## config.mk

```make
export PLATFORM = ihp-sg13g2
export DESIGN_NAME = solve_matrix_fsm_param_flat
export DESIGN_NICKNAME = d
export VERILOG_FILES = /design/src/rtl/solve_matrix_fsm_param_if.sv /design/src/rtl/solve_matrix_fsm_param.sv /design/src/flat_wrapper.sv
export SDC_FILE = /design/constraint.sdc
export NUM_CORES = 1
export LEC_CHECK = 0
export BUFFER_PORTS_ARGS = -buffer_cell sg13g2_buf_2
export CORE_MARGIN = 20
export CORE_UTILIZATION = 25
export CTS_BUF_LIST = sg13g2_buf_16
export DETAILED_ROUTE_END_ITERATION = 8
export PLACE_DENSITY = 0.43
export SLEW_MARGIN = 20
export SYNTH_ARGS = -nofsm -noshare
export SYNTH_HDL_FRONTEND = slang
export SYNTH_SLANG_ARGS = --single-unit
```

## constraint.sdc

```tcl
create_clock -name clk -period 3.4 [get_ports clk]
set_input_delay 0.17 -clock clk [delete_from_list [all_inputs] [get_ports clk]]
set_output_delay 0.17 -clock clk [all_outputs]
set_load 0.05 [all_outputs]
```

## src/rtl/solve_matrix_fsm_param_if.sv

```systemverilog
// Request/acknowledge bundle between solve_matrix_fsm_param (master) and the
// row memory, swapper, divider and multiply-subtract units (slave).
interface solve_matrix_fsm_param_if #(
  parameter int unsigned IDX_W = 3
);
  logic             mem_rd_req;
  logic             mem_rd_ack;
  logic [IDX_W-1:0] mem_rd_row;
  logic [IDX_W-1:0] mem_rd_col;
  logic             mem_rd_zero;

  logic             swap_req;
  logic             swap_ack;
  logic [IDX_W-1:0] swap_row_a;
  logic [IDX_W-1:0] swap_row_b;

  logic             div_req;
  logic             div_done;
  logic [IDX_W-1:0] div_row;
  logic [IDX_W-1:0] div_col;

  logic             elim_req;
  logic             elim_done;
  logic [IDX_W-1:0] elim_src_row;
  logic [IDX_W-1:0] elim_dst_row;
  logic [IDX_W-1:0] elim_col;

  modport master (
    output mem_rd_req, mem_rd_row, mem_rd_col,
    input  mem_rd_ack, mem_rd_zero,
    output swap_req, swap_row_a, swap_row_b,
    input  swap_ack,
    output div_req, div_row, div_col,
    input  div_done,
    output elim_req, elim_src_row, elim_dst_row, elim_col,
    input  elim_done
  );

  modport slave (
    input  mem_rd_req, mem_rd_row, mem_rd_col,
    output mem_rd_ack, mem_rd_zero,
    input  swap_req, swap_row_a, swap_row_b,
    output swap_ack,
    input  div_req, div_row, div_col,
    output div_done,
    input  elim_req, elim_src_row, elim_dst_row, elim_col,
    output elim_done
  );
endinterface

```

## src/rtl/solve_matrix_fsm_param.sv

```systemverilog
// Gauss / Gauss-Jordan elimination sequencer for a ROWS x COLS augmented matrix.
// Define SOLVE_BACK_ELIM_EN to also eliminate rows above the pivot (reduced form).
module solve_matrix_fsm_param #(
  parameter int unsigned ROWS  = 4,
  parameter int unsigned COLS  = 5,
  parameter int unsigned IDX_W = 3
) (
  input  logic                     clk,
  input  logic                     program_reset,
  input  logic                     start_process,
  output logic                     end_process,
  output logic                     singular,
  output logic [IDX_W-1:0]         rank,
  output logic [3:0]               current_state,
  solve_matrix_fsm_param_if.master bus
);

  typedef enum logic [3:0] {
    S_IDLE        = 4'd0,
    S_NEXT_PIVOT  = 4'd1,
    S_SEARCH      = 4'd2,
    S_SWAP        = 4'd3,
    S_NORMALIZE   = 4'd4,
    S_ELIM_SELECT = 4'd5,
    S_ELIMINATE   = 4'd6,
    S_DONE        = 4'd7
  } state_e;

  localparam logic [IDX_W-1:0] ROWS_I   = IDX_W'(ROWS);
  localparam logic [IDX_W-1:0] LAST_ROW = IDX_W'(ROWS - 1);
  localparam logic [IDX_W-1:0] LAST_COL = IDX_W'(COLS - 1);
  localparam logic [IDX_W-1:0] ONE      = IDX_W'(1);

  state_e           state_q, state_d;
  logic [IDX_W-1:0] row_q, row_d;
  logic [IDX_W-1:0] col_q, col_d;
  logic [IDX_W-1:0] srch_q, srch_d;
  logic [IDX_W-1:0] tgt_q, tgt_d;
  logic [IDX_W-1:0] rank_q, rank_d;
  logic             singular_q, singular_d;
  logic [IDX_W-1:0] first_tgt;
  logic             rd_req, sw_req, dv_req, el_req, done;

`ifdef SOLVE_BACK_ELIM_EN
  assign first_tgt = '0;
`else
  assign first_tgt = row_q + ONE;
`endif

  always_ff @(posedge clk or posedge program_reset) begin
    if (program_reset) begin
      state_q    <= S_IDLE;
      row_q      <= '0;
      col_q      <= '0;
      srch_q     <= '0;
      tgt_q      <= '0;
      rank_q     <= '0;
      singular_q <= 1'b0;
    end else begin
      state_q    <= state_d;
      row_q      <= row_d;
      col_q      <= col_d;
      srch_q     <= srch_d;
      tgt_q      <= tgt_d;
      rank_q     <= rank_d;
      singular_q <= singular_d;
    end
  end

  always_comb begin
    state_d    = state_q;
    row_d      = row_q;
    col_d      = col_q;
    srch_d     = srch_q;
    tgt_d      = tgt_q;
    rank_d     = rank_q;
    singular_d = singular_q;
    rd_req     = 1'b0;
    sw_req     = 1'b0;
    dv_req     = 1'b0;
    el_req     = 1'b0;
    done       = 1'b0;

    unique case (state_q)
      S_IDLE, S_DONE: begin
        done = (state_q == S_DONE);
        if (start_process) begin
          row_d      = '0;
          col_d      = '0;
          rank_d     = '0;
          singular_d = 1'b0;
          state_d    = S_NEXT_PIVOT;
        end
      end
      S_NEXT_PIVOT: begin
        if (row_q == ROWS_I || col_q == LAST_COL) begin
          state_d = S_DONE;
        end else begin
          srch_d  = row_q;
          state_d = S_SEARCH;
        end
      end
      S_SEARCH: begin
        rd_req = 1'b1;
        if (bus.mem_rd_ack) begin
          if (!bus.mem_rd_zero) begin
            state_d = (srch_q == row_q) ? S_NORMALIZE : S_SWAP;
          end else if (srch_q != LAST_ROW) begin
            srch_d = srch_q + ONE;
          end else begin
            // Whole column is zero below the pivot row: skip it, row stays put.
            singular_d = 1'b1;
            col_d      = col_q + ONE;
            state_d    = S_NEXT_PIVOT;
          end
        end
      end
      S_SWAP: begin
        sw_req = 1'b1;
        if (bus.swap_ack) state_d = S_NORMALIZE;
      end
      S_NORMALIZE: begin
        dv_req = 1'b1;
        if (bus.div_done) begin
          tgt_d   = first_tgt;
          state_d = S_ELIM_SELECT;
        end
      end
      S_ELIM_SELECT: begin
        if (tgt_q == ROWS_I) begin
          rank_d  = rank_q + ONE;
          row_d   = row_q + ONE;
          col_d   = col_q + ONE;
          state_d = S_NEXT_PIVOT;
        end else if (tgt_q == row_q) begin
          tgt_d = tgt_q + ONE;
        end else begin
          state_d = S_ELIMINATE;
        end
      end
      S_ELIMINATE: begin
        el_req = 1'b1;
        if (bus.elim_done) begin
          tgt_d   = tgt_q + ONE;
          state_d = S_ELIM_SELECT;
        end
      end
      default: state_d = S_IDLE;
    endcase
  end

  assign bus.mem_rd_req   = rd_req;
  assign bus.mem_rd_row   = srch_q;
  assign bus.mem_rd_col   = col_q;
  assign bus.swap_req     = sw_req;
  assign bus.swap_row_a   = row_q;
  assign bus.swap_row_b   = srch_q;
  assign bus.div_req      = dv_req;
  assign bus.div_row      = row_q;
  assign bus.div_col      = col_q;
  assign bus.elim_req     = el_req;
  assign bus.elim_src_row = row_q;
  assign bus.elim_dst_row = tgt_q;
  assign bus.elim_col     = col_q;

  assign end_process   = done;
  assign singular      = singular_q;
  assign rank          = rank_q;
  assign current_state = state_q;

endmodule

```

## src/flat_wrapper.sv

```systemverilog
// flat-port wrapper written by rule: the top's interface ports become plain ports
module solve_matrix_fsm_param_flat 
#(
  parameter int unsigned ROWS  = 4,
  parameter int unsigned COLS  = 5,
  parameter int unsigned IDX_W = 3
)
  (clk, program_reset, start_process, end_process, singular, rank, current_state, bus_mem_rd_req, bus_mem_rd_row, bus_mem_rd_col, bus_mem_rd_ack, bus_mem_rd_zero, bus_swap_req, bus_swap_row_a, bus_swap_row_b, bus_swap_ack, bus_div_req, bus_div_row, bus_div_col, bus_div_done, bus_elim_req, bus_elim_src_row, bus_elim_dst_row, bus_elim_col, bus_elim_done);
  solve_matrix_fsm_param_if #(.IDX_W(IDX_W)) bus_i ();
  input  logic clk;
  input  logic program_reset;
  input  logic start_process;
  output logic end_process;
  output logic singular;
  output logic [IDX_W-1:0] rank;
  output logic [3:0] current_state;
  output wire logic [$bits(bus_i.mem_rd_req)-1:0] bus_mem_rd_req;
  output wire logic [$bits(bus_i.mem_rd_row)-1:0] bus_mem_rd_row;
  output wire logic [$bits(bus_i.mem_rd_col)-1:0] bus_mem_rd_col;
  input wire logic [$bits(bus_i.mem_rd_ack)-1:0] bus_mem_rd_ack;
  input wire logic [$bits(bus_i.mem_rd_zero)-1:0] bus_mem_rd_zero;
  output wire logic [$bits(bus_i.swap_req)-1:0] bus_swap_req;
  output wire logic [$bits(bus_i.swap_row_a)-1:0] bus_swap_row_a;
  output wire logic [$bits(bus_i.swap_row_b)-1:0] bus_swap_row_b;
  input wire logic [$bits(bus_i.swap_ack)-1:0] bus_swap_ack;
  output wire logic [$bits(bus_i.div_req)-1:0] bus_div_req;
  output wire logic [$bits(bus_i.div_row)-1:0] bus_div_row;
  output wire logic [$bits(bus_i.div_col)-1:0] bus_div_col;
  input wire logic [$bits(bus_i.div_done)-1:0] bus_div_done;
  output wire logic [$bits(bus_i.elim_req)-1:0] bus_elim_req;
  output wire logic [$bits(bus_i.elim_src_row)-1:0] bus_elim_src_row;
  output wire logic [$bits(bus_i.elim_dst_row)-1:0] bus_elim_dst_row;
  output wire logic [$bits(bus_i.elim_col)-1:0] bus_elim_col;
  input wire logic [$bits(bus_i.elim_done)-1:0] bus_elim_done;
  assign bus_mem_rd_req = bus_i.mem_rd_req;
  assign bus_mem_rd_row = bus_i.mem_rd_row;
  assign bus_mem_rd_col = bus_i.mem_rd_col;
  assign bus_i.mem_rd_ack = bus_mem_rd_ack;
  assign bus_i.mem_rd_zero = bus_mem_rd_zero;
  assign bus_swap_req = bus_i.swap_req;
  assign bus_swap_row_a = bus_i.swap_row_a;
  assign bus_swap_row_b = bus_i.swap_row_b;
  assign bus_i.swap_ack = bus_swap_ack;
  assign bus_div_req = bus_i.div_req;
  assign bus_div_row = bus_i.div_row;
  assign bus_div_col = bus_i.div_col;
  assign bus_i.div_done = bus_div_done;
  assign bus_elim_req = bus_i.elim_req;
  assign bus_elim_src_row = bus_i.elim_src_row;
  assign bus_elim_dst_row = bus_i.elim_dst_row;
  assign bus_elim_col = bus_i.elim_col;
  assign bus_i.elim_done = bus_elim_done;
  solve_matrix_fsm_param #(.ROWS(ROWS), .COLS(COLS), .IDX_W(IDX_W)) u_core (.clk(clk), .program_reset(program_reset), .start_process(start_process), .end_process(end_process), .singular(singular), .rank(rank), .current_state(current_state), .bus(bus_i));
endmodule
```

## ihp-sg13g2_excerpts/config.mk

```make
# From ihp-sg13g2/config.mk (excerpt)
# The design's config.mk overrides what is set with ?=.
export DONT_USE_CELLS += \
sg13g2_lgcp_1 \
sg13g2_sighold \
sg13g2_slgcp_1 \
sg13g2_dfrbp_2
export IO_PLACER_V ?= Metal2
export IO_PLACER_H ?= Metal3
export CORE_MARGIN ?= 17.5
export PLACE_DENSITY ?= 0.65
export MIN_ROUTING_LAYER    ?= Metal2
export MAX_ROUTING_LAYER    ?= Metal5
```

## ihp-sg13g2_excerpts/tech.lef

```lef
# From ihp-sg13g2/lef/sg13g2_tech.lef (excerpt)
LAYER Metal1
  TYPE ROUTING ;
  DIRECTION HORIZONTAL ;
  PITCH 0.42 ;
  WIDTH 0.16 ;
END Metal1
LAYER Metal2
  TYPE ROUTING ;
  DIRECTION VERTICAL ;
  PITCH 0.48 ;
  WIDTH 0.20 ;
END Metal2
LAYER Metal3
  TYPE ROUTING ;
  DIRECTION HORIZONTAL ;
  PITCH 0.42 ;
  WIDTH 0.20 ;
END Metal3
LAYER Metal4
  TYPE ROUTING ;
  DIRECTION VERTICAL ;
  PITCH 0.48 ;
  WIDTH 0.20 ;
END Metal4
LAYER Metal5
  TYPE ROUTING ;
  DIRECTION HORIZONTAL ;
  PITCH 0.42 ;
  WIDTH 0.20 ;
END Metal5
# From ihp-sg13g2/lef/sg13g2_stdcell.lef (excerpt)
SITE CoreSite
  CLASS CORE ;
  SIZE 0.48 BY 3.78 ;
END CoreSite
```

## ihp-sg13g2_excerpts/setRC.tcl

```tcl
# From ihp-sg13g2/setRC.tcl (excerpt)
# Resistance in kohm and capacitance in pF, per um of wire. Final timing uses extracted values instead.
set_layer_rc -layer Metal2 -resistance 2.53519E-03 -capacitance 1.69121E-04
set_layer_rc -layer Metal3 -resistance 1.54329E-03 -capacitance 1.82832E-04
set_layer_rc -layer Metal4 -resistance 6.31424E-04 -capacitance 1.66454E-04
set_layer_rc -layer Metal5 -resistance 6.84051E-04 -capacitance 8.57431E-05
set_wire_rc -signal -resistance 2.07259E-03 -capacitance 1.73072E-04
set_wire_rc -clock -resistance 2.48603E-03 -capacitance 1.44812E-04
```

## ihp-sg13g2_excerpts/cells.lib

```liberty
/* Parts of the Liberty data used for synthesis and timing (excerpt, values as in the source). It
   holds, for a selection of cell families, the type with the most instances after synthesis. It
   also covers part of the worst setup path after synthesis. Delay tables are given for some arcs of
   that path. Other cells, attributes and tables are omitted. */
/* ihp-sg13g2/lib/sg13g2_stdcell_typ_1p20V_25C.lib */
library (sg13g2_stdcell_typ_1p20V_25C) {
  delay_model : table_lookup;
  capacitive_load_unit (1,pf);
  leakage_power_unit : "1pW";
  time_unit : "1ns";
  voltage_unit : "1V";
  nom_temperature : 25;
  nom_voltage : 1.2;
  operating_conditions (sg13g2_stdcell_typ_1p20V_25C) {
    process : 1;
    temperature : 25;
    voltage : 1.2;
  }
  lu_table_template (TIMING_DELAY_7x7ds1) {
    variable_1 : input_net_transition;
    variable_2 : total_output_net_capacitance;
  }
  cell (sg13g2_buf_1) {
    area : 7.2576;
    cell_leakage_power : 110.317;
    pin (X) {
      direction : "output";
      function : "A";
    }
    pin (A) {
      direction : "input";
      capacitance : 0.00226339;
    }
  }
  cell (sg13g2_dfrbpq_1) {
    area : 48.9888;
    cell_leakage_power : 510.516;
    pin (Q) {
      direction : "output";
      function : "IQ";
      timing () {
        related_pin : "CLK";
        timing_sense : non_unate;
        timing_type : rising_edge;
        cell_rise (TIMING_DELAY_7x7ds1) {
          index_1 ("0.0186, 0.0966, 0.174, 0.3294, 0.6408, 1.263, 2.5074");
          index_2 ("0.001, 0.0234, 0.039, 0.0648, 0.108, 0.18, 0.3");
          values ( \
            "0.156312, 0.221556, 0.264872, 0.336742, 0.456284, 0.655461, 0.98727", \
            "0.193883, 0.259702, 0.303134, 0.374646, 0.494267, 0.693571, 1.02603", \
            "0.219552, 0.28525, 0.328671, 0.400172, 0.519756, 0.718981, 1.05283", \
            "0.258003, 0.323679, 0.367198, 0.438686, 0.558207, 0.75734, 1.0894", \
            "0.313349, 0.378983, 0.422406, 0.494019, 0.613563, 0.812697, 1.14462", \
            "0.389671, 0.455303, 0.498808, 0.570266, 0.689911, 0.889149, 1.22102", \
            "0.492522, 0.55849, 0.601935, 0.673454, 0.793027, 0.992345, 1.32417" \
          );
        }
      }
    }
    pin (CLK) {
      direction : "input";
      capacitance : 0.00276968;
    }
    pin (D) {
      direction : "input";
      capacitance : 0.00141962;
    }
    pin (RESET_B) {
      direction : "input";
      capacitance : 0.00508666;
    }
    ff (IQ,IQN) {
      clear : "RESET_B'";
      clocked_on : "CLK";
      next_state : "D";
    }
  }
  cell (sg13g2_inv_1) {
    area : 5.4432;
    cell_leakage_power : 63.0032;
    pin (Y) {
      direction : "output";
      function : "!(A)";
    }
    pin (A) {
      direction : "input";
      capacitance : 0.00286745;
    }
  }
  cell (sg13g2_nand2_1) {
    area : 7.2576;
    cell_leakage_power : 81.2456;
    pin (Y) {
      direction : "output";
      function : "!(A*B)";
    }
    pin (A) {
      direction : "input";
      capacitance : 0.00288593;
    }
    pin (B) {
      direction : "input";
      capacitance : 0.00297812;
    }
  }
  cell (sg13g2_nor3_1) {
    area : 9.072;
    pin (Y) {
      direction : "output";
      function : "!(A+B+C)";
      timing () {
        related_pin : "B";
        timing_sense : negative_unate;
        timing_type : combinational;
        cell_rise (TIMING_DELAY_7x7ds1) {
          index_1 ("0.0186, 0.0966, 0.174, 0.3294, 0.6408, 1.263, 2.5074");
          index_2 ("0.001, 0.0234, 0.039, 0.0648, 0.108, 0.18, 0.3");
          values ( \
            "0.0713288, 0.270165, 0.406929, 0.632144, 1.00944, 1.63824, 2.68612", \
            "0.0964829, 0.298894, 0.436026, 0.66196, 1.03993, 1.66866, 2.71678", \
            "0.112423, 0.325133, 0.462346, 0.688677, 1.06671, 1.69619, 2.74478", \
            "0.133441, 0.375226, 0.51581, 0.743072, 1.12124, 1.75103, 2.80035", \
            "0.161297, 0.45986, 0.614888, 0.851935, 1.23404, 1.86441, 2.91316", \
            "0.203621, 0.587076, 0.772111, 1.03961, 1.44614, 2.08793, 3.13766", \
            "0.268895, 0.768212, 1.00489, 1.33168, 1.80298, 2.50073, 3.58586" \
          );
        }
      }
    }
    pin (A) {
      direction : "input";
      capacitance : 0.00301098;
    }
    pin (B) {
      direction : "input";
      capacitance : 0.00302226;
    }
    pin (C) {
      direction : "input";
      capacitance : 0.00289876;
    }
  }
  cell (sg13g2_o21ai_1) {
    area : 9.072;
    cell_leakage_power : 126.64;
    pin (Y) {
      direction : "output";
      function : "!((A1+A2)*B1)";
    }
    pin (A1) {
      direction : "input";
      capacitance : 0.00337155;
    }
    pin (A2) {
      direction : "input";
      capacitance : 0.0033406;
    }
    pin (B1) {
      direction : "input";
      capacitance : 0.00320963;
    }
  }
}
```

---- Yosys cells after proc, flatten, opt, wreduce, memory -nomap -nowiden ----
Cells that the tools add are included.
word-level totals
  word-level logic and storage cells ...... 95
  register bits after elaboration ......... 20
  output and inout port bits .............. 40
operators by class
  reduce and logical (&&, ||, !) cells .... 14
  mux-type cells .......................... 42
  eq/ne operators ......................... 27
  $add $sub $neg .......................... 5
operator list
  kind                                                                     number
  3-bit 2-to-1 mux                                                         17
  4-bit 2-to-1 mux                                                         9
  4-bit case mux with 7 select lines                                       1
  2-bit inequality test, second input constant                             9
  3-bit case mux with 2 select lines                                       3
  3-bit case mux with 3 select lines                                       2
  4-bit by 3-bit == test with 1-bit output, second input constant          4
  3-bit by 1-bit adder with 3-bit output, second input constant            5
  5-bit AND reduction                                                      3
  3-bit == test, second input constant                                     3
  1-bit 2-to-1 mux                                                         9
  4-bit by 2-bit == test with 1-bit output, second input constant          2
  7-bit AND reduction                                                      1
  3-bit == test                                                            2
  2-bit by 1-bit inequality test with 1-bit output, second input constant  3
  3-bit by 2-bit inequality test with 1-bit output, second input constant  2
  6-bit AND reduction                                                      1
  2-bit nonzero test                                                       3
  3-bit nonzero test                                                       2
  4-bit by 1-bit == test with 1-bit output, second input constant          1
  4-bit logical NOT                                                        1
  3-bit inequality test, second input constant                             1
  3-bit AND reduction                                                      1
  1-bit case mux with 2 select lines                                       1
  other kinds (2)                                                          2

---- Depth between registers and ports, before layout ----
  word-level depth ........................ 5
  gate-level depth with buffers ........... 7

---- Worst setup path before layout ----
OpenSTA, ideal clock, no wires.
  path type ............................... reg2out
  from .................................... register u_core.state_q[0] (netlist: u_core.current_state[0])
  to ...................................... output port bus_swap_req
  stages on the path, launching flop included .. 5
  buffers on the path ..................... 2
  setup slack ............................. 2093 ps
  arrival ................................. 1137 ps
  data required time ...................... 3230 ps
  cells stage by stage .................... dfrbpq_1 buf_16 buf_16 inv_1 nor3_1
between the ends
  longest elaborated chain between the ends .. 2
ends and longest elaborated chain
  element                                   line                          source
  start, declared                           solve_matrix_fsm_param.sv:34  state_e state_q, state_d;
  start signal, assigned                    solve_matrix_fsm_param.sv:60  state_q <= state_d;
  4-bit by 2-bit == test with 1-bit output  solve_matrix_fsm_param.sv:84  unique case (state_q)
  1-bit 2-to-1 mux                          solve_matrix_fsm_param.sv:84
  end, declared                             flat_wrapper.sv:22            output wire logic [$bits(bus_i.swap_req)-1:0] bus_swap_req;
Every way passes these cells.

---- Worst setup path after layout ----
  from .................................... register u_core.state_q[0] (netlist: u_core.current_state[0])
  to ...................................... register u_core.state_q[0] (netlist: u_core.current_state[0])
between the ends
  longest elaborated chain between the ends .. 4
  elaborated cells between the ends (all ways) .. 18
  classes of those cells .................. eq/ne: 14; mux: 1; reduce/logical: 3
ends and longest elaborated chain
  element                                                                        line
  4-bit by 3-bit == test with 1-bit output or 4-bit logical NOT (tied branches)  solve_matrix_fsm_param.sv:84
  2-bit OR reduction                                                             solve_matrix_fsm_param.sv:84
  2-bit inequality test (no source line)                                         n/a
  7-bit AND reduction (no source line)                                           n/a
Several ways; a longest one is shown, not always the timed one.
A chain may end at the register's enable or synchronous reset.

---- Cells and area after synthesis, for the excerpt's cell types ----
instances and area
  cell type         number  total area (um^2)
  o21ai_1           23      208.7
  dfrbpq_1          19      930.8
  buf_1             17      123.4
  nand2_1           15      108.9
  inv_1             14      76.2
  nor3_1            6       54.4
  other types (31)  111     1358.8
  all cells         205     2861.1

---- Worst setup path after synthesis, arc by arc ----
OpenSTA, ideal clock, no wires.
launch
  path type ............................... reg2out
  clock arrival at the launching flip-flop .. 0.0000 ns
arcs
  cell type  arc       edges         input slew (ns)  output load (pF)  arc delay (ns)  output arrival (ns)
  dfrbpq_1   CLK to Q  rise to rise  0.0000           0.0673            0.3347          0.3347
  buf_16     A to X    rise to rise  0.2792           0.0486            0.1523          0.4870
  buf_16     A to X    rise to rise  0.0379           0.0294            0.0709          0.5579
  inv_1      A to Y    rise to fall  0.0222           0.0177            0.0606          0.6185
  nor3_1     B to Y    fall to rise  0.0592           0.0500            0.5183          1.1368
end of the path
  arrival ................................. 1.1368 ns
  data required time ...................... 3.2300 ns
  setup slack ............................. 2.0932 ns

==> metrics <==
clock sink count=19; clk slew on worst S/H paths=0.02 ns; die height=147 µm; Critical Path Fanout Max=7; Worst EP required=3.42 ns; area grow syn2layout=16.1%; CP peak stage delay=between 0.2 and 0.3 ns; global route overflow=0; core area=between 10000 and 15000 µm²; WL/cell=between 20 and 30 µm; max-fanout violation count=0; fraction of layout cells with a size suffix above 1=0.235; Least-Margin Pin Slew=0.255 ns; reg2reg setup slack=1.99 ns; vias in the first global route=approximately 1600; DRC=0; CP Launch Type=flop; RR Startpoint=u_core.current_state[0]; CTS tree=done; CTS HTree Levels=2; Clock Latency Late Sink=0.13 ns; Chip Width=147 µm; CTS Hold Buffers Added=0; WHS Path Cells=2; Clk pwr share=0.190; fill cell count=785; Bufs on Longest Clock Path=2; Clock Tree Root=buf_16; Buf/Inv on CP=2; status=finished, final reports clean; routed via count=1489; # diodes=0; Final Hold Vio Count=0; syn nets=213; synth unique cells=37; Crit Path Class=flop to flop; Psw=655 µW; Pins Over Slew Limit=0; sequential-to-total area share from yosys stat=0.325; Leak Pwr=480 nW; initial antenna violation count=0; first-pass iteration count of the detailed router=4; Num CTS Buffers=5; combinational share of power=0.502; Final ANT Viol Nets=0; 1st-iter DRT viols=86; Sw Ratio=0.425; reg2reg path depth=6; Primary FF master, synth=dfrbpq_1; FP Rows=27; WL final=6730 µm; cell family with most CP delay=multiplexers; setup TNS=0 ns; Tmin final=1.41 ns; Max VDD drop=around 10 mV; GPL Wtd Cong=0.502; max_cap viols=0; mean post-synth cell area=roughly 14 µm²; first-pass GRT wire length=10300 µm; CP endpoint kind=flop; Max Clk Rate=707 MHz; Reg power frac=0.308; nets=256; post-layout util=0.305; cell count after synthesis=205; Hold Startpoint=u_core.singular; Final setup viols=0; Tapcells=0; post-synthesis instance area=2860 µm²; # port buffers=46; Final period util=0.416; DIE AREA=21600 µm²; Critical-path top delay cell=dfrbpq_1; worst-path cell chain=buf_1 -> buf_1 -> o21ai_1 -> mux4_1 -> a221oi_1 -> mux2_1; setup bufs post-CTS=0; data arrival time of the critical path=1.43 ns; gr usage total=0.0428; internal power=887 µW; largest net degree at the start of global routing=9; yosys warns=1; I/O pin count=48; Resized Gates After CTS=0; Hold Path End=u_core.singular; Worst path most repeated cell=buf_1; RR Endpoint=u_core.current_state[0]; Pwr Density=~460 nW/µm²; Hold Crit Class=flop to flop; Max-slew headroom=0.898; initial core utilization=0.263; unrepaired setup endpoints after global routing=false; Detailed Place HPWL=roughly 5500 µm; Vias/cell=6.03; Yosys reg bits=19; Setup Skew=between 0.002 and 0.0025 ns
[worst reg2reg max path, stage delays in order (launching register included)]
cell and delay, ns:
dfrbpq_1 0.26, buf_1 0.19, buf_1 0.17, o21ai_1 0.09, mux4_1 0.22, a221oi_1 0.16
mux2_1 0.21
[power groups by stage]
| stage | clock network [mW] | registers, mW | logic [mW] |
|---|---|---|---|
| floorplan | 0 | 0.576 | 0.555 |
| finish | 0.293 | 0.476 | 0.774 |
| global placement | 0 | 0.480 | 0.788 |
| CTS | 0.297 | 0.479 | 0.784 |
| global route | 0.308 | 0.487 | 0.844 |
| detailed placement | 0 | 0.480 | 0.782 |
[cells by family (layout without fill, tap and decap cells)]
| logic type | after synthesis | in the layout | synth area share |
|---|---|---|---|
| AND/OR/NAND/NOR | 80 | 80 | 0.264 |
| other | 1 | 1 | 0.00254 |
| buffers and inverters | 39 | 81 | 0.131 |
| multiplexers | 9 | 9 | 0.0647 |
| XOR/XNOR | 8 | 8 | 0.0406 |
| AO/OA/AOI/OAI | 49 | 49 | 0.172 |
| flip-flops | 19 | 19 | 0.325 |
[layout by cell type (no fill, tap or decap), types with 3 or more instances in the layout]
cell	count
buf_2	46
o21ai_1	23
dfrbpq_1	19
inv_1	15
nand2_1	15
buf_1	14
a21oi_1	11
nor2_1	10
nand3_1	9
and2_1	9
mux2_1	7
nor3_1	6
a21o_1	6
a22oi_1	6
and3_1	5
nand2b_1	5
buf_16	5
nand3b_1	4
nor2b_1	4
xor2_1	4
xnor2_1	4
or2_1	3
a221oi_1	3
nand4_1	3
[stage by stage]
stage / hold WS (ns) / total power, mW / std cells / area, µm² / setup slack [ns]
2_1_floorplan: 0.312 / 1.13 / 205 / 2860 / 2.09
3_3_place_gp: 0.281 / 1.27 / 241 / 3090 / 2.01
3_5_place_dp: 0.288 / 1.26 / 241 / 3090 / 2.00
4_1_cts: 0.288 / 1.56 / 247 / 3320 / 1.99
5_1_grt: 0.315 / 1.64 / 247 / 3320 / 1.89
6_report: 0.280 / 1.54 / 247 / 3320 / 1.99
[sequential cells by signal, indices dropped and copies added, names as in the netlist]
signal and count:
u_core.bus.div_col 3, u_core.bus.div_row 3, u_core.bus.elim_dst_row 3, u_core.bus.mem_rd_row 3, u_core.current_state 3, u_core.rank 3
u_core.singular 1
[how the worst max path moves through the flow]
stage | start | endpoint | slack, ns | depth (start not counted)
final | u_core.current_state[0] | u_core.current_state[0] | 1.99 | 6
after global routing | u_core.current_state[0] | u_core.current_state[0] | 1.89 | 6
after CTS | u_core.current_state[0] | u_core.current_state[0] | 1.99 | 6
after detailed placement | u_core.current_state[0] | u_core.current_state[0] | 2.00 | 6
after global placement | u_core.current_state[0] | u_core.current_state[1] | 2.01 | 6
after floorplan | u_core.current_state[0] | bus_swap_req | 2.09 | 4
[metal layers]
metal,global-route usage,routed length (µm),part of all wire,vias to the layer above
Metal1,-,-,-,790
Metal2,0.0963,3480,0.52,685
Metal3,0.0769,3210,0.48,14
Metal4,0,39,0.0058,0
Metal5,0,0,0,-
[synth_stat cells (2+ instances only)]
master / n / area share
mux2_1: 7 / 0.044
nand2_1: 15 / 0.038
dfrbpq_1: 19 / 0.33
nand3b_1: 4 / 0.018
or2_1: 3 / 0.0095
nor2_1: 10 / 0.025
nor3_1: 6 / 0.019
nand4_1: 3 / 0.011
and3_1: 5 / 0.022
a21o_1: 6 / 0.027
nor2b_1: 4 / 0.013
nand3_1: 9 / 0.029
nand2b_1: 5 / 0.016
o21ai_1: 23 / 0.073
a221oi_1: 3 / 0.015
and2_1: 9 / 0.029
buf_4: 3 / 0.015
inv_1: 14 / 0.027
xor2_1: 4 / 0.020
xnor2_1: 4 / 0.020
a21oi_1: 11 / 0.035
a22oi_1: 6 / 0.023
buf_1: 17 / 0.043
buf_16: 2 / 0.032
[area by class of cell]
class	instances	area [µm²]	share of cell area
clock buffers	5	227	0.0683
clock inverters	1	5.44	0.00164
inverters	15	83.5	0.0251
multi-input cells	146	1550	0.466
flip-flops and latches	19	931	0.280
tie cells	1	7.26	0.00218
repair buffers	60	519	0.156
No activity file was read; power rests on OpenSTA's default activity.
